File: src/rtl/ctrl_pkg.sv
// Shared types and constants for the instruction-sequencing control FSM:
// state encodings, opcodes and ALU operation codes.
package ctrl_pkg;

    typedef enum logic [3:0] {
        S_INIT   = 4'd0,
        S_FETCH  = 4'd1,
        S_DECODE = 4'd2,
        S_NOOP   = 4'd3,
        S_LOAD_A = 4'd4,
        S_LOAD_B = 4'd5,
        S_STORE  = 4'd6,
        S_ADD    = 4'd7,
        S_SUB    = 4'd8,
        S_HALT   = 4'd9
    } state_t;

    localparam logic [3:0] OP_NOOP  = 4'h0;
    localparam logic [3:0] OP_STORE = 4'h1;
    localparam logic [3:0] OP_LOAD  = 4'h2;
    localparam logic [3:0] OP_ADD   = 4'h3;
    localparam logic [3:0] OP_SUB   = 4'h4;
    localparam logic [3:0] OP_HALT  = 4'h5;

    localparam logic [2:0] ALU_PASS_A = 3'b000;
    localparam logic [2:0] ALU_ADD    = 3'b001;
    localparam logic [2:0] ALU_SUB    = 3'b010;

    // Execute state entered from DECODE; unknown opcodes behave as NOOP.
    function automatic state_t op_to_state(input logic [3:0] op);
        case (op)
            OP_STORE: return S_STORE;
            OP_LOAD:  return S_LOAD_A;
            OP_ADD:   return S_ADD;
            OP_SUB:   return S_SUB;
            OP_HALT:  return S_HALT;
            default:  return S_NOOP;
        endcase
    endfunction

endpackage

File: src/rtl/ctrl_decode.sv
// Moore output decode: current state plus instruction fields to datapath controls.
// CTRL_LOAD_WAIT_EN splits the load into an address cycle and a write-back cycle.
module ctrl_decode
    import ctrl_pkg::*;
(
    input  state_t      state,
    input  logic [11:0] ir_fields,
    output logic        pc_clr,
    output logic        pc_up,
    output logic        ir_ld,
    output logic [7:0]  d_addr,
    output logic        d_wr,
    output logic        rf_s,
    output logic [3:0]  rf_w_addr,
    output logic [3:0]  rf_ra_addr,
    output logic [3:0]  rf_rb_addr,
    output logic        rf_w_en,
    output logic [2:0]  alu_s0
);

    always_comb begin
        pc_clr     = 1'b0;
        pc_up      = 1'b0;
        ir_ld      = 1'b0;
        d_addr     = 8'h00;
        d_wr       = 1'b0;
        rf_s       = 1'b0;
        rf_w_addr  = 4'h0;
        rf_ra_addr = 4'h0;
        rf_rb_addr = 4'h0;
        rf_w_en    = 1'b0;
        alu_s0     = ALU_PASS_A;
        case (state)
            S_INIT: pc_clr = 1'b1;
            S_FETCH: begin
                pc_up = 1'b1;
                ir_ld = 1'b1;
            end
`ifdef CTRL_LOAD_WAIT_EN
            // Address goes out first; write-back waits for the registered read.
            S_LOAD_A: d_addr = ir_fields[11:4];
            S_LOAD_B: begin
                d_addr    = ir_fields[11:4];
                rf_w_addr = ir_fields[3:0];
                rf_s      = 1'b1;
                rf_w_en   = 1'b1;
            end
`else
            S_LOAD_A: begin
                d_addr    = ir_fields[11:4];
                rf_w_addr = ir_fields[3:0];
                rf_s      = 1'b1;
                rf_w_en   = 1'b1;
            end
`endif
            S_STORE: begin
                d_addr     = ir_fields[7:0];
                rf_ra_addr = ir_fields[11:8];
                d_wr       = 1'b1;
            end
            S_ADD, S_SUB: begin
                rf_ra_addr = ir_fields[11:8];
                rf_rb_addr = ir_fields[7:4];
                rf_w_addr  = ir_fields[3:0];
                rf_w_en    = 1'b1;
                alu_s0     = (state == S_ADD) ? ALU_ADD : ALU_SUB;
            end
            default: ;
        endcase
    end

endmodule

File: src/rtl/control_fsm.sv
// Instruction-sequencing control FSM: INIT -> FETCH -> DECODE -> execute -> FETCH.
// Define CTRL_LOAD_WAIT_EN for a two-cycle load (synchronous-read data memory).
module control_fsm
    import ctrl_pkg::*;
(
    input  logic        Clk,
    input  logic        Clr_n,
    input  logic        Run,
    input  logic [15:0] IR,
    output logic        PC_clr,
    output logic        PC_up,
    output logic        IR_ld,
    output logic [7:0]  D_addr,
    output logic        D_wr,
    output logic        RF_s,
    output logic [3:0]  RF_W_addr,
    output logic [3:0]  RF_Ra_addr,
    output logic [3:0]  RF_Rb_addr,
    output logic        RF_W_en,
    output logic [2:0]  ALU_s0,
    output logic [3:0]  outState
);

    state_t state_reg;

    always_ff @(posedge Clk or negedge Clr_n) begin
        if (!Clr_n) begin
            state_reg <= S_INIT;
        end else begin
            case (state_reg)
                S_INIT:   if (Run) state_reg <= S_FETCH;
                S_FETCH:  state_reg <= S_DECODE;
                S_DECODE: state_reg <= op_to_state(IR[15:12]);
`ifdef CTRL_LOAD_WAIT_EN
                S_LOAD_A: state_reg <= S_LOAD_B;
                S_LOAD_B: state_reg <= S_FETCH;
`else
                S_LOAD_A: state_reg <= S_FETCH;
`endif
                S_NOOP, S_STORE, S_ADD, S_SUB: state_reg <= S_FETCH;
                // Only Clr_n leaves HALT.
                S_HALT:   state_reg <= S_HALT;
                default:  state_reg <= S_INIT;
            endcase
        end
    end

    assign outState = state_reg;

    ctrl_decode u_decode (
        .state      (state_reg),
        .ir_fields  (IR[11:0]),
        .pc_clr     (PC_clr),
        .pc_up      (PC_up),
        .ir_ld      (IR_ld),
        .d_addr     (D_addr),
        .d_wr       (D_wr),
        .rf_s       (RF_s),
        .rf_w_addr  (RF_W_addr),
        .rf_ra_addr (RF_Ra_addr),
        .rf_rb_addr (RF_Rb_addr),
        .rf_w_en    (RF_W_en),
        .alu_s0     (ALU_s0)
    );

endmodule

File: config.mk
export PLATFORM = asap7
export DESIGN_NAME = control_fsm
export DESIGN_NICKNAME = d
export VERILOG_FILES = /design/src/rtl/ctrl_pkg.sv /design/src/rtl/ctrl_decode.sv /design/src/rtl/control_fsm.sv
export SDC_FILE = /design/constraint.sdc
export NUM_CORES = 1
export LEC_CHECK = 0
export BUFFER_PORTS_ARGS = -buffer_cell BUFx2_ASAP7_75t_R
export CAP_MARGIN = 0
export CORE_UTILIZATION = 37
export CORNER = TC
export DETAILED_ROUTE_END_ITERATION = 6
export GPL_TIMING_DRIVEN = 0
export PLACE_DENSITY = 0.83
export SETUP_SLACK_MARGIN = 2.0
export SLEW_MARGIN = 5
export SYNTH_ARGS = -nofsm -noshare
export SYNTH_HDL_FRONTEND = slang
export SYNTH_SLANG_ARGS = --single-unit
File: constraint.sdc
# times in ps, capacitances in fF
create_clock -name Clk -period 180 [get_ports Clk]
set_input_delay 18 -clock Clk [delete_from_list [all_inputs] [get_ports Clk]]
set_output_delay 18 -clock Clk [all_outputs]
set_load 1 [all_outputs]
File: asap7_excerpts/config.mk
# Some lines of asap7/config.mk
# The design's config.mk overrides what is set with ?=.
export DONT_USE_CELLS          = *x1p*_ASAP7* *xp*_ASAP7*
export DONT_USE_CELLS          += SDF* ICG*
export PLACE_DENSITY ?= 0.60
export MIN_ROUTING_LAYER       ?= M2
export MIN_CLK_ROUTING_LAYER   ?= M4
export MAX_ROUTING_LAYER       ?= M7
File: asap7_excerpts/tech.lef
# Some lines of asap7/lef/asap7_tech_1x_201209.lef
LAYER M2
  TYPE ROUTING ;
  DIRECTION HORIZONTAL ;
  WIDTH 0.018 ;
  PITCH 0.045 0.036 ;
END M2
LAYER M3
  TYPE ROUTING ;
  DIRECTION VERTICAL ;
  PITCH 0.036 ;
  WIDTH 0.018 ;
END M3
LAYER M4
  TYPE ROUTING ;
  DIRECTION HORIZONTAL ;
  PITCH 0.048 ;
  WIDTH 0.024 ;
END M4
LAYER M5
  TYPE ROUTING ;
  DIRECTION VERTICAL ;
  PITCH 0.048 ;
  WIDTH 0.024 ;
END M5
LAYER M6
  TYPE ROUTING ;
  DIRECTION HORIZONTAL ;
  PITCH 0.064 ;
  WIDTH 0.032 ;
END M6
LAYER M7
  TYPE ROUTING ;
  DIRECTION VERTICAL ;
  PITCH 0.064 ;
  WIDTH 0.032 ;
  TYPE ROUTING ;
  DIRECTION VERTICAL ;
END M7
# Some lines of asap7/lef/asap7sc7p5t_28_R_1x_220121a.lef
SITE asap7sc7p5t
  CLASS CORE ;
  SIZE 0.054 BY 0.270 ;
END asap7sc7p5t
File: asap7_excerpts/setRC.tcl
# Some lines of asap7/setRC.tcl
# kohm/um and fF/um, for estimates until the routed wires are extracted.
set_layer_rc -layer M2 -resistance 4.62311E-02 -capacitance 1.84542E-01
set_layer_rc -layer M3 -resistance 3.63251E-02 -capacitance 1.53955E-01
set_layer_rc -layer M4 -resistance 2.03083E-02 -capacitance 1.89434E-01
set_layer_rc -layer M5 -resistance 1.93005E-02 -capacitance 1.71593E-01
set_layer_rc -layer M6 -resistance 1.18619E-02 -capacitance 1.76146E-01
set_layer_rc -layer M7 -resistance 1.25311E-02 -capacitance 1.47030E-01
set_wire_rc -signal -resistance 3.23151E-02 -capacitance 1.73323E-01
set_wire_rc -clock -resistance 5.13971E-02 -capacitance 1.44549E-01
File: asap7_excerpts/cells.lib
/* Parts of the Liberty data used for synthesis and timing (excerpt, values as in the source).
   Cells: for some kinds of gate, the type with the most instances after synthesis of the first run.
   It also covers part of the worst setup path after layout of the first run. Some of that path's
   arcs have their delay table, in full. Of an arc's conditions, only those that set its delay on
   the path are kept. Units and nominal conditions, the same in each file, are given once.
   Everything else is left out. */
/* asap7/lib/NLDM/asap7sc7p5t_AO_RVT_TT_nldm_211120.lib.gz */
library (asap7sc7p5t_AO_RVT_TT_nldm_211120) {
  delay_model : table_lookup;
  capacitive_load_unit (1,ff);
  leakage_power_unit : "1pW";
  time_unit : "1ps";
  voltage_unit : "1V";
  nom_temperature : 25;
  nom_voltage : 0.7;
  operating_conditions (PVT_0P7V_25C) {
    process : 1;
    temperature : 25;
    voltage : 0.7;
  }
  lu_table_template (delay_template_7x7_x1) {
    variable_1 : input_net_transition;
    variable_2 : total_output_net_capacitance;
  }
  cell (AO21x1_ASAP7_75t_R) {
    area : 0.08748;
    pin (Y) {
      direction : output;
      function : "(A1 * A2) + (B)";
      max_capacitance : 46.08;
      timing () {
        related_pin : "B";
        timing_sense : positive_unate;
        timing_type : combinational;
        when : "(!A1 * A2)";
        cell_rise (delay_template_7x7_x1) {
          index_1 ("5, 10, 20, 40, 80, 160, 320");
          index_2 ("0.72, 1.44, 2.88, 5.76, 11.52, 23.04, 46.08");
          values ( \
            "13.7514, 16.8361, 22.6744, 34.1131, 56.8478, 102.229, 192.947", \
            "15.5146, 18.6053, 24.4576, 35.9069, 58.6537, 104.035, 194.757", \
            "18.483, 21.5831, 27.4473, 38.9215, 61.6826, 107.088, 197.803", \
            "22.6296, 25.7789, 31.7062, 43.225, 65.9805, 111.4, 202.116", \
            "28.2606, 31.4882, 37.377, 48.9099, 71.7842, 117.224, 207.939", \
            "35.554, 38.9825, 44.9759, 56.4801, 79.2972, 124.937, 215.767", \
            "44.4972, 48.3504, 54.6345, 66.1689, 88.9844, 134.457, 225.524" \
          );
        }
      }
    }
    pin (A1) {
      direction : input;
      capacitance : 0.556025;
    }
    pin (A2) {
      direction : input;
      capacitance : 0.57002;
    }
    pin (B) {
      direction : input;
      capacitance : 0.570737;
    }
  }
  cell (AO22x2_ASAP7_75t_R) {
    area : 0.1458;
    leakage_power () {
      value : 189.949;
    }
    pin (Y) {
      direction : output;
      function : "(A1 * A2) + (B1 * B2)";
      max_capacitance : 92.16;
    }
    pin (A1) {
      direction : input;
      capacitance : 0.510194;
    }
    pin (A2) {
      direction : input;
      capacitance : 0.558678;
    }
    pin (B1) {
      direction : input;
      capacitance : 0.546109;
    }
    pin (B2) {
      direction : input;
      capacitance : 0.584891;
    }
  }
}
/* asap7/lib/NLDM/asap7sc7p5t_INVBUF_RVT_TT_nldm_220122.lib.gz */
library (asap7sc7p5t_INVBUF_RVT_TT_nldm_211120) {
  lu_table_template (delay_template_7x7_x1) {
    variable_1 : input_net_transition;
    variable_2 : total_output_net_capacitance;
  }
  cell (BUFx3_ASAP7_75t_R) {
    area : 0.08748;
    pin (Y) {
      direction : output;
      function : "A";
      max_capacitance : 92.16;
      timing () {
        related_pin : "A";
        timing_sense : positive_unate;
        timing_type : combinational;
        cell_rise (delay_template_7x7_x1) {
          index_1 ("5, 10, 20, 40, 80, 160, 320");
          index_2 ("1.44, 2.88, 5.76, 11.52, 23.04, 46.08, 92.16");
          values ( \
            "15.3359, 17.743, 21.9643, 29.8402, 45.2127, 75.7325, 136.685", \
            "17.108, 19.5031, 23.7218, 31.6066, 46.9681, 77.5072, 138.462", \
            "20.3993, 22.7706, 26.961, 34.7612, 50.1283, 80.6707, 141.619", \
            "25.6271, 28.069, 32.3295, 40.228, 55.5787, 85.9752, 146.954", \
            "32.6833, 35.2581, 39.5581, 47.4627, 62.842, 93.3083, 154.336", \
            "41.9449, 44.8229, 49.3642, 57.2867, 72.6131, 103.187, 164.469", \
            "53.6869, 56.99, 62.0785, 70.2437, 85.4655, 115.86, 176.886" \
          );
        }
      }
    }
    pin (A) {
      direction : input;
      capacitance : 0.62959;
    }
  }
  cell (BUFx6f_ASAP7_75t_R) {
    area : 0.1458;
    leakage_power () {
      value : 409.272;
    }
    pin (Y) {
      direction : output;
      function : "A";
      max_capacitance : 184.32;
    }
    pin (A) {
      direction : input;
      capacitance : 1.20287;
    }
  }
}
/* asap7/lib/NLDM/asap7sc7p5t_SEQ_RVT_TT_nldm_220123.lib */
library (asap7sc7p5t_SEQ_RVT_TT_nldm_220123) {
  cell (DFFASRHQNx1_ASAP7_75t_R) {
    area : 0.37908;
    leakage_power () {
      value : 288.555;
    }
    pin (QN) {
      direction : output;
      function : "IQN";
      max_capacitance : 46.08;
    }
    pin (CLK) {
      direction : input;
      capacitance : 0.462899;
    }
    pin (D) {
      direction : input;
      capacitance : 0.561679;
    }
    pin (RESETN) {
      direction : input;
      capacitance : 0.73979;
    }
    pin (SETN) {
      direction : input;
      capacitance : 1.07945;
    }
    ff (IQN,IQNN) {
      clear : "!SETN";
      clocked_on : "CLK";
      next_state : "!D";
      preset : "!RESETN";
    }
  }
}
/* asap7/lib/NLDM/asap7sc7p5t_SIMPLE_RVT_TT_nldm_211120.lib.gz */
library (asap7sc7p5t_SIMPLE_RVT_TT_nldm_211120) {
  cell (AND2x2_ASAP7_75t_R) {
    area : 0.08748;
    leakage_power () {
      value : 149.786;
    }
    pin (Y) {
      direction : output;
      function : "(A * B)";
      max_capacitance : 92.16;
    }
    pin (A) {
      direction : input;
      capacitance : 0.483326;
    }
    pin (B) {
      direction : input;
      capacitance : 0.526322;
    }
  }
}
# After elaboration in Yosys (flattened, before gate mapping)
# Index checks and enable logic that the tools add are counted.
# classes
reduce_logical	5
muxes	14
eq_ne	14
# ops
op	n
one-hot mux 4 bit (5 select lines)	2
== test 4 x 3 -> 1 bit, second input constant	5
== test 4 x 2 -> 1 bit, second input constant	4
two-way mux 4 bit	4
one-hot mux 8 bit (2 select lines)	1
== test 4 x 1 -> 1 bit, second input constant	2
== test 4 bit, second input constant	2
OR reduction 3 bit	2
two-way mux 1 bit	5
OR reduction 5 bit	1
logical NOT 4 bit	1
two-way mux 3 bit	1
two-way mux 2 bit	1
inequality test 2 bit, second input constant	1
OR reduction 2 bit	1
# totals
ff_bits	4
word_cells	34
output_inout_bits	33

# Logic depth before layout (Yosys ltp)
# Gate-level depths: netlist of the first run.
# logic_depth
word_depth	3
depth_mapped	7

# By module
# Synthesis of the first run repeated with hierarchy kept, for this count alone.
# hier_totals
hier_cells	93
area_unflattened_um2	9.579
# modules_own_cells
mod	area_per_inst_um2	n_inst	cells_each	seq_area_each_um2
ctrl_decode	5.365	1	60	0.000
control_fsm	4.214	1	33	1.516

# Least setup slack after synthesis of the first run
# No wires, ideal clock.
# synth_path
path_type	reg-to-output
from	register state_reg[3] (netlist: outState[3])
to	output port RF_W_addr[0]
arrival_time_ps	193.3
path_stages_with_launch	8
slack_ps	-31.3
path_cell_list	DFFASRHQNx1 > BUFx6f > INVx8 > AND4x1 > BUFx6f > AO21x2 > BUFx6f > AND2x4
# synth_via
elab_chain_cells	3
# synth_rtl
item	line	text
start, declared	control_fsm.sv:24	state_t state_reg;
start signal, assigned	control_fsm.sv:33	S_DECODE: state_reg <= op_to_state(IR[15:12]);
== test 4 x 3 -> 1 bit or == test 4 bit (tied branches)	ctrl_decode.sv:33	case (state)
OR reduction 3 bit (no source line) (*)	--	
two-way mux 4 bit (*)	ctrl_decode.sv:33	
end, declared	control_fsm.sv:16	output logic [3:0] RF_W_addr,
# Mark *: on every way between the ends. The rest lies on a longest branch, timed or not.

# Worst setup path in the final report of the first run
# layout_path
from	register state_reg[3] (netlist: outState[3])
to	output port RF_Ra_addr[1]
# layout_via
elab_chain_cells	3
# layout_rtl
item	line	text
== test 4 x 3 -> 1 bit or == test 4 bit (tied branches)	ctrl_decode.sv:33	
OR reduction 3 bit (no source line) (*)	--	
two-way mux 4 bit (*)	ctrl_decode.sv:33	
end, declared	control_fsm.sv:17	output logic [3:0] RF_Ra_addr,
# Marks and branches as above.

# Use of the excerpt's cells after synthesis of the first run
# synth_cells_by_type
cell_type	n	total_area_um2
AND2x2	9	0.787
AO22x2	8	1.166
BUFx6f	5	0.729
DFFASRHQNx1	4	1.516
AO21x1	4	0.350
BUFx3	1	0.087
other types (23)	41	4.112
all cells	72	8.748

# Worst setup path after layout of the first run, arc by arc
# Extracted parasitics: loads include the wires, and delays are computed at the effective capacitance, not at the whole load.
# layout_path_start
path_type	reg-to-output
launch_clk_at_ps	33.9
# layout_arcs
cell_type	arc	edge_in_out	wire_delay_in_ps	input_transition_ps	fanout	load_fF	arc_delay_ps
DFFASRHQNx1	CLK to QN	rise to fall	0.0	9.4	1	1.24	57.9
BUFx6f	A to Y	fall to fall	0.1	25.6	7	9.82	26.2
INVx8	A to Y	fall to rise	3.6	21.3	2	1.49	8.7
AND4x1	A to Y	rise to rise	0.1	8.5	4	2.56	36.7
AO21x1	B to Y	rise to rise	0.2	30.8	4	2.79	29.1
AND2x2	A to Y	rise to rise	0.5	29.3	1	1.14	24.2
BUFx3	A to Y	rise to rise	0.2	10.8	1	1.21	17.0
# layout_capture
arrival_time_ps	238.5
required_time_ps	162.0
slack_ps	-76.5

==> results of run 1 <==
[area by class of cell]
class / count / share of cell area
repair buffers: 69 / 0.407
multi-input cells: 49 / 0.331
flip-flops and latches: 4 / 0.0874
plain buffers: 8 / 0.0597
well taps: 34 / 0.0571
inverters: 7 / 0.0328
clock buffers: 3 / 0.0126
tie cells: 5 / 0.0126
[worst paths after layout]
| kind | depth (start not counted) | endpoint |
|---|---|---|
| min in group Clk | 3 | outState[2] |
| max | 6 | RF_Ra_addr[1] |
| max reg2reg | 7 | outState[3] |
| min reg2reg | 3 | outState[0] |
| min | 3 | outState[3] |
| max in group asynchronous | 3 | outState[1] |
[placed cells by master (no fill, tap or decap), drive strengths merged]
master,Yosys,routed
AO21,5,5
AOI22,1,1
XOR2,1,1
AND3,4,4
NAND2,2,2
OR2,2,2
OA21,1,1
TIEHI,1,4
AND4,7,7
AND2,13,13
INV,7,7
DFFASRHQN,4,4
XNOR2,1,1
TIELO,1,1
OR3,2,2
OA211,1,1
OAI21,1,1
BUF,10,80
AO22,8,8
[through the flow]
| stage | util | setup slack, ps | TNS, ps | total power [mW] |
|---|---|---|---|---|
| floorplan | - | -29.8 | -477 | 0.169 |
| global placement | 0.617 | -49.6 | -991 | 0.219 |
| detailed placement | 0.617 | -50.4 | -1001 | 0.221 |
| CTS | 0.724 | -71.4 | -1877 | 0.330 |
| global route | 0.787 | -79.9 | -2155 | 0.368 |
| finish | 0.787 | -76.5 | -2040 | 0.358 |
[routing by layer]
layer / routed length (um) / track usage / share of wire / vias to the layer above
M2: 102 / 0.144 / 0.32 / 546
M4: 31 / 0.0249 / 0.098 / 24
M7: 0 / 0 / 0 / -
M3: 167 / 0.161 / 0.53 / 90
M1: - / - / - / 385
M6: 0 / 0 / 0 / 0
M5: 15 / 0.0342 / 0.047 / 0
[report_power, final]
group	total (mW)	internal, mW	switching, mW
combinational	0.293	0.184	0.109
sequential	0.0378	0.0339	0.00393
clock	0.0264	0.0167	0.00974
total	0.358	0.235	0.123
[what timing repair did]
| action | 4_1_cts | 5_1_grt |
|---|---|---|
| pin swaps | 11 | 13 |
| gates cloned | 1 | 1 |
| hold buffers | 2 | 0 |
| setup buffers | 11 | 6 |
| endpoints found under the hold margin | 4 | 0 |
| resized for setup | 52 | 26 |
| setup endpoints to repair | 31 | 36 |
[cell families after synthesis]
family / share of synthesized area
buf+inv: 0.193
xor+xnor: 0.0367
compound gates: 0.240
simple gates: 0.347
flops: 0.173
other cells: 0.0100
[critical path, cell delays in order, from the launching register on]
cell and delay, ps:
DFFASRHQNx1_ASAP7_75t_R 58, BUFx6f_ASAP7_75t_R 26, INVx8_ASAP7_75t_R 9, AND4x1_ASAP7_75t_R 37, AO21x1_ASAP7_75t_R 29, AND2x2_ASAP7_75t_R 24
BUFx3_ASAP7_75t_R 17
==> qor.log, run 1 <==
[cts] clock network latency to the later pin of the worst-skew pair 34 ps
[cts] clock buffers created by TritonCTS 3
[placed_design] Placed Cells incl. Taps 159
[logic_synthesis] #FFs+latches synth 4
[sta] achievable frequency 3900 MHz
[setup_path] Worst Path Class, Setup reg -> out
[cts] root buf cell BUFx2_ASAP7_75t_R
[grt] maximum number of pins on one net before global-route repair 10
[logic_synthesis] Yosys cell types 29
[floorplanning] effective utilization at floorplan 0.397
[cells_and_area] non-filler instance count after layout 179
[pwr] Power per Cell Area 20,600 mW/mm^2
[drt] Via density 5.84
[setup_path] Data required, critical path 162 ps
[sta] Min Clock Period, post-route 256 ps
[grt] residual overflow from global routing 0
[cells_and_area] Non-Filler Cell Area, Final 17.4 sq um
[setup_path] top fanout value on the critical path 7
[cells_and_area] flip-flop and latch area 1.52 sq um
[sta] number of max-slew violations in the final report 0
[run_status] violated checks setup timing
[sta] transition time at the pin with the least slew margin 30.8 ps
[logic_synthesis] Commonest cells post-synth AND2x2_ASAP7_75t_R (9), AO22x2_ASAP7_75t_R (8), AND4x2_ASAP7_75t_R (5), BUFx6f_ASAP7_75t_R (5)
[sta] unrepaired setup endpoints after global routing true
[cells_and_area] count of fill cells added during filler insertion 102
[sta] Hold WS 6.63 ps
[drt] post-detailed-route count of antenna-violating nets 0
[cts] CTS sink cnt 4
[cells_and_area] diodes inserted 0
[pwr] Static Leak 24.4 nW
[grt] vias in the first global route 968
[placed_design] post-place instance area 13.6 sq um
[cells_and_area] area added between synthesis and finish 98.3%
[run] max capacitance violation total 0
[sta] Slew Limit Headroom 0.904
[worst_hold_path] worst hold path class in -> async
[drt] Residual DRC 0
[drt] iteration-0 DRC count of the detailed router 7
[floorplanning] Chip Width 6.86 um
[cts] Clock Path Buffers 2
[sta] clock skew 1.34 ps
[floorplanning] height of the die 6.86 um
[placed_design] DPL Wire Length 200 um
[logic_synthesis] synthesized instance count 72
[run_status] outcome complete, but fails checks
[sta] Hold Vio Cnt, Final 0
[cells_and_area] max reg flops 4
[grt] wire length of the first global-routing pass 469 um
[drt] iteration count of the initial detailed-routing pass 2
[logic_synthesis] most numerous cell in the Yosys netlist AND2x2_ASAP7_75t_R
[floorplanning] I/O pins 52
[drt] final wirelength 317 um
[logic_synthesis] cell area after technology mapping 8.75 sq um
[cells_and_area] count of nets after finishing 166
[setup_path] sort of element at the end of the critical path primary output
[logic_synthesis] Post-Syn Area per Cell 0.122 sq um
[cells_and_area] footprint of the multi-input gates 5.74 sq um
[logic_synthesis] Post-synth ARST share 1.00
[setup_path] CP Launch Point outState[3]
[setup_path] register-to-register setup slack -44 ps
[logic_synthesis] most used flip-flop cell after synthesis DFFASRHQNx1_ASAP7_75t_R
[logic_synthesis] cell taking the most area after synthesis DFFASRHQNx1_ASAP7_75t_R
[sta] Setup-failing EPs final 34
[cts] clock input transition at the sequential cells of the worst setup and hold paths 9 ps
[floorplanning] site row count 17
[sta] fin crit share 1.42
[setup_path] launch point of the worst reg-to-reg path outState[1]
[setup_path] Worst Setup Start Kind flip-flop
[cts] TritonCTS clock tree done
[logic_synthesis] cell types occupying the most area after synthesis DFFASRHQNx1_ASAP7_75t_R (17%), AO22x2_ASAP7_75t_R (13%), AND2x2_ASAP7_75t_R (9.0%)
[logic_synthesis] sequential share of the synthesized area 0.173
[sta] final setup slack of the worst path -76.5 ps
[setup_path] Crit path arrival time 238 ps
[cells_and_area] proportion of layout cells with a drive suffix above 1 0.821
[drt] post-detailed-route wirelength per cell 1.77 um
[floorplanning] core area 22.1 sq um
[placed_design] port buffer count 50
[logic_synthesis] Synth top area share 0.173
[placed_design] routability congestion estimate 0.507
[grt] overall track demand over capacity in global routing 0.0751
[pwr] worst IR drop on VDD 6.74 mV
[floorplanning] Die Outline Area 47.1 sq um
[drt] via count 1,045
[logic_synthesis] synth warn 1
[cts] H-tree levels 1
Note: power is estimated with default switching activity, not from simulation.
==> run 2: changes to the inputs <==
Settings changed: CTS_BUF_LIST from default to BUFx8_ASAP7_75t_R BUFx16f_ASAP7_75t_R.
==> run 2 against run 1 <==
Compared with the run above: the flow still finishes with violations (setup timing); core utilization down 0.13 points; via count is 4.7% lower; routed wire length decreased by 1.9%; clock skew down 0.56 ps; worst hold slack got worse by 5.7 ps; cell area fell by 0.17%; die area did not move; combinational power up 3%; non-clock buffer count stayed put; power increased by 15%.
==> qor.log, run 2 (same netlist as run 1, synthesis figures left out) <==
[setup_path] Data required, critical path 162 ps
[run_status] outcome complete, but fails checks
[setup_path] Worst Path Class, Setup reg -> out
[cells_and_area] proportion of layout cells with a drive suffix above 1 0.814
[setup_path] CP Launch Point outState[3]
[drt] M4 routed wirelength 29 um
[sta] achievable frequency 3800 MHz
[cells_and_area] most common cell after layout, fill and taps aside BUFx3_ASAP7_75t_R
[drt] via count 996
[drt] Via density 5.56
[pwr] internal power 283 uW
[setup_path] Worst Setup Start Kind flip-flop
[grt] wire length of the first global-routing pass 470 um
[drt] post-detailed-route wirelength per cell 1.74 um
[floorplanning] effective utilization at floorplan 0.397
[floorplanning] height of the die 6.86 um
[pwr] Power per Cell Area 23,700 mW/mm^2
[cells_and_area] Finished Core Util 0.785
[cts] clock buffers created by TritonCTS 3
[sta] total negative setup slack -2235 ps
[pwr] worst IR drop on VDD 7.20 mV
[run] max capacitance violation total 0
[grt] maximum number of pins on one net before global-route repair 10
[sta] Hold Vio Cnt, Final 0
[sta] Slew Limit Headroom 0.899
[cells_and_area] max reg flops 4
[cells_and_area] most frequent cells in the layout BUFx3_ASAP7_75t_R (30), BUFx6f_ASAP7_75t_R (25), BUFx2_ASAP7_75t_R (22)
[pwr] sequential cell fraction of total power 0.092
[floorplanning] core area 22.1 sq um
[cells_and_area] area added between synthesis and finish 98.0%
[cts] TritonCTS clock tree done
[cts] clock input transition at the sequential cells of the worst setup and hold paths 9 ps
[cts] Clock Path Buffers 2
[setup_path] launch point of the worst reg-to-reg path outState[1]
[worst_hold_path] worst hold path class in -> async
[cells_and_area] footprint of the multi-input gates 5.63 sq um
[floorplanning] I/O pins 52
[pwr] reported net switching power 127 uW
[placed_design] DPL Wire Length 200 um
[pwr] switching share of total power 0.309
[setup_path] sort of element at the end of the critical path primary output
[cells_and_area] count of nets after finishing 166
[placed_design] routability congestion estimate 0.507
[drt] post-detailed-route count of antenna-violating nets 0
[floorplanning] Chip Width 6.86 um
[cts] clock network latency to the later pin of the worst-skew pair 41 ps
[cells_and_area] diodes inserted 0
[sta] transition time at the pin with the least slew margin 32.3 ps
[setup_path] Crit path arrival time 245 ps
[sta] unrepaired setup endpoints after global routing true
[cts] H-tree levels 1
[grt] vias in the first global route 972
[cts] CTS sink cnt 4
[drt] iteration count of the initial detailed-routing pass 2
[drt] highest routing layer actually used M5
[cts] root buf cell BUFx8_ASAP7_75t_R
[floorplanning] site row count 17
[placed_design] worst slack at placement -50.4 ps
[sta] Setup-failing EPs final 36
[sta] Hold WS 0.949 ps
[drt] Residual DRC 0
[sta] Min Clock Period, post-route 263 ps
[floorplanning] Die Outline Area 47.1 sq um
[sta] clock skew 0.776 ps
[grt] residual overflow from global routing 0
[pwr] proportion of power drawn by the clock network 0.168
[pwr] relative contribution of combinational cells to total power 0.740
[sta] fin crit share 1.46
[setup_path] top fanout value on the critical path 8
[cells_and_area] flip-flop and latch area 1.52 sq um
[run_status] violated checks setup timing
[grt] overall track demand over capacity in global routing 0.0772
[drt] M3 Routed Length 162 um
[pwr] Static Leak 23.6 nW
[cells_and_area] count of fill cells added during filler insertion 99
[placed_design] port buffer count 50
[sta] number of max-slew violations in the final report 0
[drt] wire length on M2 100 um
[drt] iteration-0 DRC count of the detailed router 6
[sta] final setup slack of the worst path -82.9 ps
[drt] final wirelength 311 um
-- run 2: path summary, 6_finish.rpt --
check | to | slack [ps] | cells after the start
max | RF_W_addr[0] | -83 | 6
min | outState[0] | 0.9 | 3
max reg2reg | outState[3] | -44 | 7
min reg2reg | outState[0] | 92 | 3
max in group asynchronous | outState[1] | 165 | 3
min in group Clk | outState[2] | 4 | 3
-- run 2: power by group through the flow --
stage / clock network (mW) / logic (mW) / registers [mW]
final: 0.0687 / 0.303 / 0.0379
after global routing: 0.0714 / 0.315 / 0.0383
after CTS: 0.0691 / 0.276 / 0.0379
after detailed placement: 0 / 0.182 / 0.0382
after global placement: 0 / 0.181 / 0.0383
after floorplan: 0 / 0.131 / 0.0381
-- run 2: stage by stage --
step	total power [mW]	cell area, sq um	instances
after floorplan	0.169	8.97	75
after global placement	0.219	13.6	159
after detailed placement	0.221	13.6	159
after CTS	0.383	16.4	174
after global routing	0.424	17.3	179
final	0.410	17.3	179
-- run 2: worst max-delay path, stage by stage, from the launching register on --
cell,delay [ps]
DFFASRHQNx1_ASAP7_75t_R,58
BUFx6f_ASAP7_75t_R,27
INVx8_ASAP7_75t_R,9
AND4x1_ASAP7_75t_R,38
AO21x2_ASAP7_75t_R,32
AND2x4_ASAP7_75t_R,22
BUFx6f_ASAP7_75t_R,15
-- run 2: layout make-up --
cell class                 count  area share
tap                           34      0.0572
sequential                     4      0.0875
inverter                       7      0.0328
multi-input combinational     49       0.325
buffer                         8      0.0564
clock buffer                   3      0.0303
tie                            5      0.0126
timing repair buffer          69       0.398
-- run 2: what timing repair did --
item                                    CTS  global route
setup buffers                            11             5
gates resized for setup                  53            12
pin swaps                                11             7
endpoints found under the setup margin   31            36
endpoints found under the hold margin     4             0
hold buffers                              2             0
cloned                                    1             1
-- run 2: routing by layer --
metal,up-vias,track usage
M7,-,0
M3,77,0.160
M1,385,-
M6,0,0
M2,511,0.145
M5,0,0.0464
M4,23,0.0240
==> run 3: changes to the inputs <==
--- a/config.mk
+++ b/config.mk
@@ -12,2 +12,3 @@
 export CTS_BUF_LIST = BUFx8_ASAP7_75t_R BUFx16f_ASAP7_75t_R
+export CTS_CLUSTER_SIZE = 10
 export DETAILED_ROUTE_END_ITERATION = 6
==> constraint.sdc (replaced) <==
# times in ps, capacitances in fF
create_clock -name Clk -period 180 [get_ports Clk]
set_input_delay 9 -clock Clk [delete_from_list [all_inputs] [get_ports Clk]]
set_output_delay 9 -clock Clk [all_outputs]
set_load 1 [all_outputs]
==> run 3 against run 2 <==
Compared with the run above: the run still ends with setup timing unresolved; sequential share of layout area hardly changed; maximum frequency increased by 5.2%; die area stayed put; non-clock buffer count did not move; via count shrank 0.50%; power is 6.2% lower; first-iteration DRC count is 17% higher; routed wire length grew 0.96%.
==> qor.log, run 3 (same netlist as run 1, synthesis figures left out) <==
[pwr] sequential cell fraction of total power 0.098
[drt] iteration-0 DRC count of the detailed router 7
[grt] residual overflow from global routing 0
[cts] H-tree levels 1
[pwr] internal power 261 uW
[drt] via count 991
[drt] post-detailed-route wirelength per cell 1.75 um
[pwr] proportion of power drawn by the clock network 0.178
[grt] wire length of the first global-routing pass 474 um
[setup_path] Worst Setup Start Kind flip-flop
[pwr] reported net switching power 123 uW
[run_status] violated checks setup timing
[floorplanning] Die Outline Area 47.1 sq um
[cts] CTS sink cnt 4
[setup_path] sort of element at the end of the critical path primary output
[cts] TritonCTS clock tree done
[sta] Hold Vio Cnt, Final 0
[drt] iteration count of the initial detailed-routing pass 2
[sta] transition time at the pin with the least slew margin 29.3 ps
[sta] fin crit share 1.39
[floorplanning] site row count 17
[cts] clock input transition at the sequential cells of the worst setup and hold paths 9 ps
[setup_path] top fanout value on the critical path 6
[cells_and_area] non-filler instance count after layout 179
[placed_design] DPL Wire Length 209 um
[cells_and_area] most frequent cells in the layout BUFx3_ASAP7_75t_R (31), BUFx2_ASAP7_75t_R (24), BUFx6f_ASAP7_75t_R (22)
[drt] Residual DRC 0
[sta] clock skew 0.764 ps
[pwr] worst IR drop on VDD 8.22 mV
[floorplanning] core area 22.1 sq um
[cells_and_area] diodes inserted 0
[grt] overall track demand over capacity in global routing 0.0770
[pwr] Static Leak 23.7 nW
[sta] Setup-failing EPs final 32
[placed_design] routability congestion estimate 0.508
[run_status] outcome complete, but fails checks
[cts] Clock Path Buffers 2
[floorplanning] effective utilization at floorplan 0.397
[cts] root buf cell BUFx8_ASAP7_75t_R
[sta] unrepaired setup endpoints after global routing true
[sta] achievable frequency 4000 MHz
[sta] total negative setup slack -1823 ps
[pwr] switching share of total power 0.320
[cells_and_area] max reg flops 4
[placed_design] port buffer count 50
[sta] number of max-slew violations in the final report 0
[pwr] Power per Cell Area 22,300 mW/mm^2
[floorplanning] height of the die 6.86 um
[sta] Min Clock Period, post-route 250 ps
[setup_path] Data required, critical path 171 ps
[run] max capacitance violation total 0
[sta] final setup slack of the worst path -70.0 ps
[cts] clock buffers created by TritonCTS 3
[worst_hold_path] worst hold path class in -> reg
[cells_and_area] count of nets after finishing 166
[grt] vias in the first global route 1,006
[cells_and_area] area added between synthesis and finish 97.3%
[setup_path] Crit path arrival time 241 ps
[sta] Slew Limit Headroom 0.908
[floorplanning] Chip Width 6.86 um
[pwr] relative contribution of combinational cells to total power 0.724
[floorplanning] I/O pins 52
[cells_and_area] proportion of layout cells with a drive suffix above 1 0.834
[cts] clock network latency to the later pin of the worst-skew pair 41 ps
[cells_and_area] most common cell after layout, fill and taps aside BUFx3_ASAP7_75t_R
[placed_design] Placed Cells incl. Taps 159
[grt] maximum number of pins on one net before global-route repair 10
[drt] final wirelength 314 um
[drt] Via density 5.54
[drt] post-detailed-route count of antenna-violating nets 0
[setup_path] Worst Path Class, Setup reg -> out
run 3: what timing repair did:
item,CTS,global route
hold buffers,4,0
resized for setup,44,23
pin swaps,9,8
hold endpoints to repair,5,0
setup buffers,10,4
endpoints found under the setup margin,31,35
cloned,1,1
run 3: per-stage QoR:
step	cell area, sq um	power [mW]	hold slack (ps)	util	setup slack [ps]
6_report	17.3	0.384	3.06	0.783	-70.0
5_1_grt	17.3	0.396	4.72	0.783	-74.6
4_1_cts	16.0	0.346	2.42	0.725	-70.7
3_5_place_dp	13.6	0.221	3.80	0.617	-40.9
3_3_place_gp	13.6	0.219	3.60	0.617	-40.9
2_1_floorplan	8.97	0.169	-12.2	-	-20.8
run 3: power by group through the flow:
stage               sequential [mW]  clock (mW)  combinational [mW]
floorplan                    0.0381           0               0.131
global placement             0.0383           0               0.181
detailed placement           0.0382           0               0.182
CTS                          0.0378      0.0692               0.239
global route                 0.0381      0.0705               0.288
finish                       0.0378      0.0684               0.278
run 3: path summary, 6_finish.rpt:
| kind | start | endpoint | slack (ps) | depth (start not counted) |
|---|---|---|---|---|
| max | outState[3] | D_addr[7] | -70 | 6 |
| min | IR[14] | outState[2] | 3 | 3 |
| max reg2reg | outState[0] | outState[3] | -47 | 7 |
| min reg2reg | outState[2] | outState[0] | 92 | 3 |
| max in group asynchronous | Clr_n | outState[1] | 157 | 4 |
| min in group asynchronous | Clr_n | outState[3] | 9 | 4 |
run 3: metal layers:
metal / track usage / vias up / wire, um
M7: 0 / - / 0
M6: 0 / 0 / 0
M5: 0.0429 / 0 / 17
M4: 0.0283 / 22 / 28
M3: 0.160 / 75 / 160
M2: 0.143 / 509 / 108
M1: - / 385 / -
run 3: layout make-up:
cell class                 count  area [sq um]
tie                            5         0.219
timing repair buffer          69          6.63
buffer                         8          1.04
clock buffer                   3         0.525
inverter                       7         0.569
tap                           34         0.991
sequential                     4          1.52
multi-input combinational     49          5.77
fill                         111          4.80
run 3: critical path: stages, from the launching register on:
cell,delay (ps)
DFFASRHQNx1_ASAP7_75t_R,58
BUFx6f_ASAP7_75t_R,26
AND2x4_ASAP7_75t_R,25
AND3x4_ASAP7_75t_R,26
BUFx6f_ASAP7_75t_R,19
AO22x2_ASAP7_75t_R,26
BUFx3_ASAP7_75t_R,18
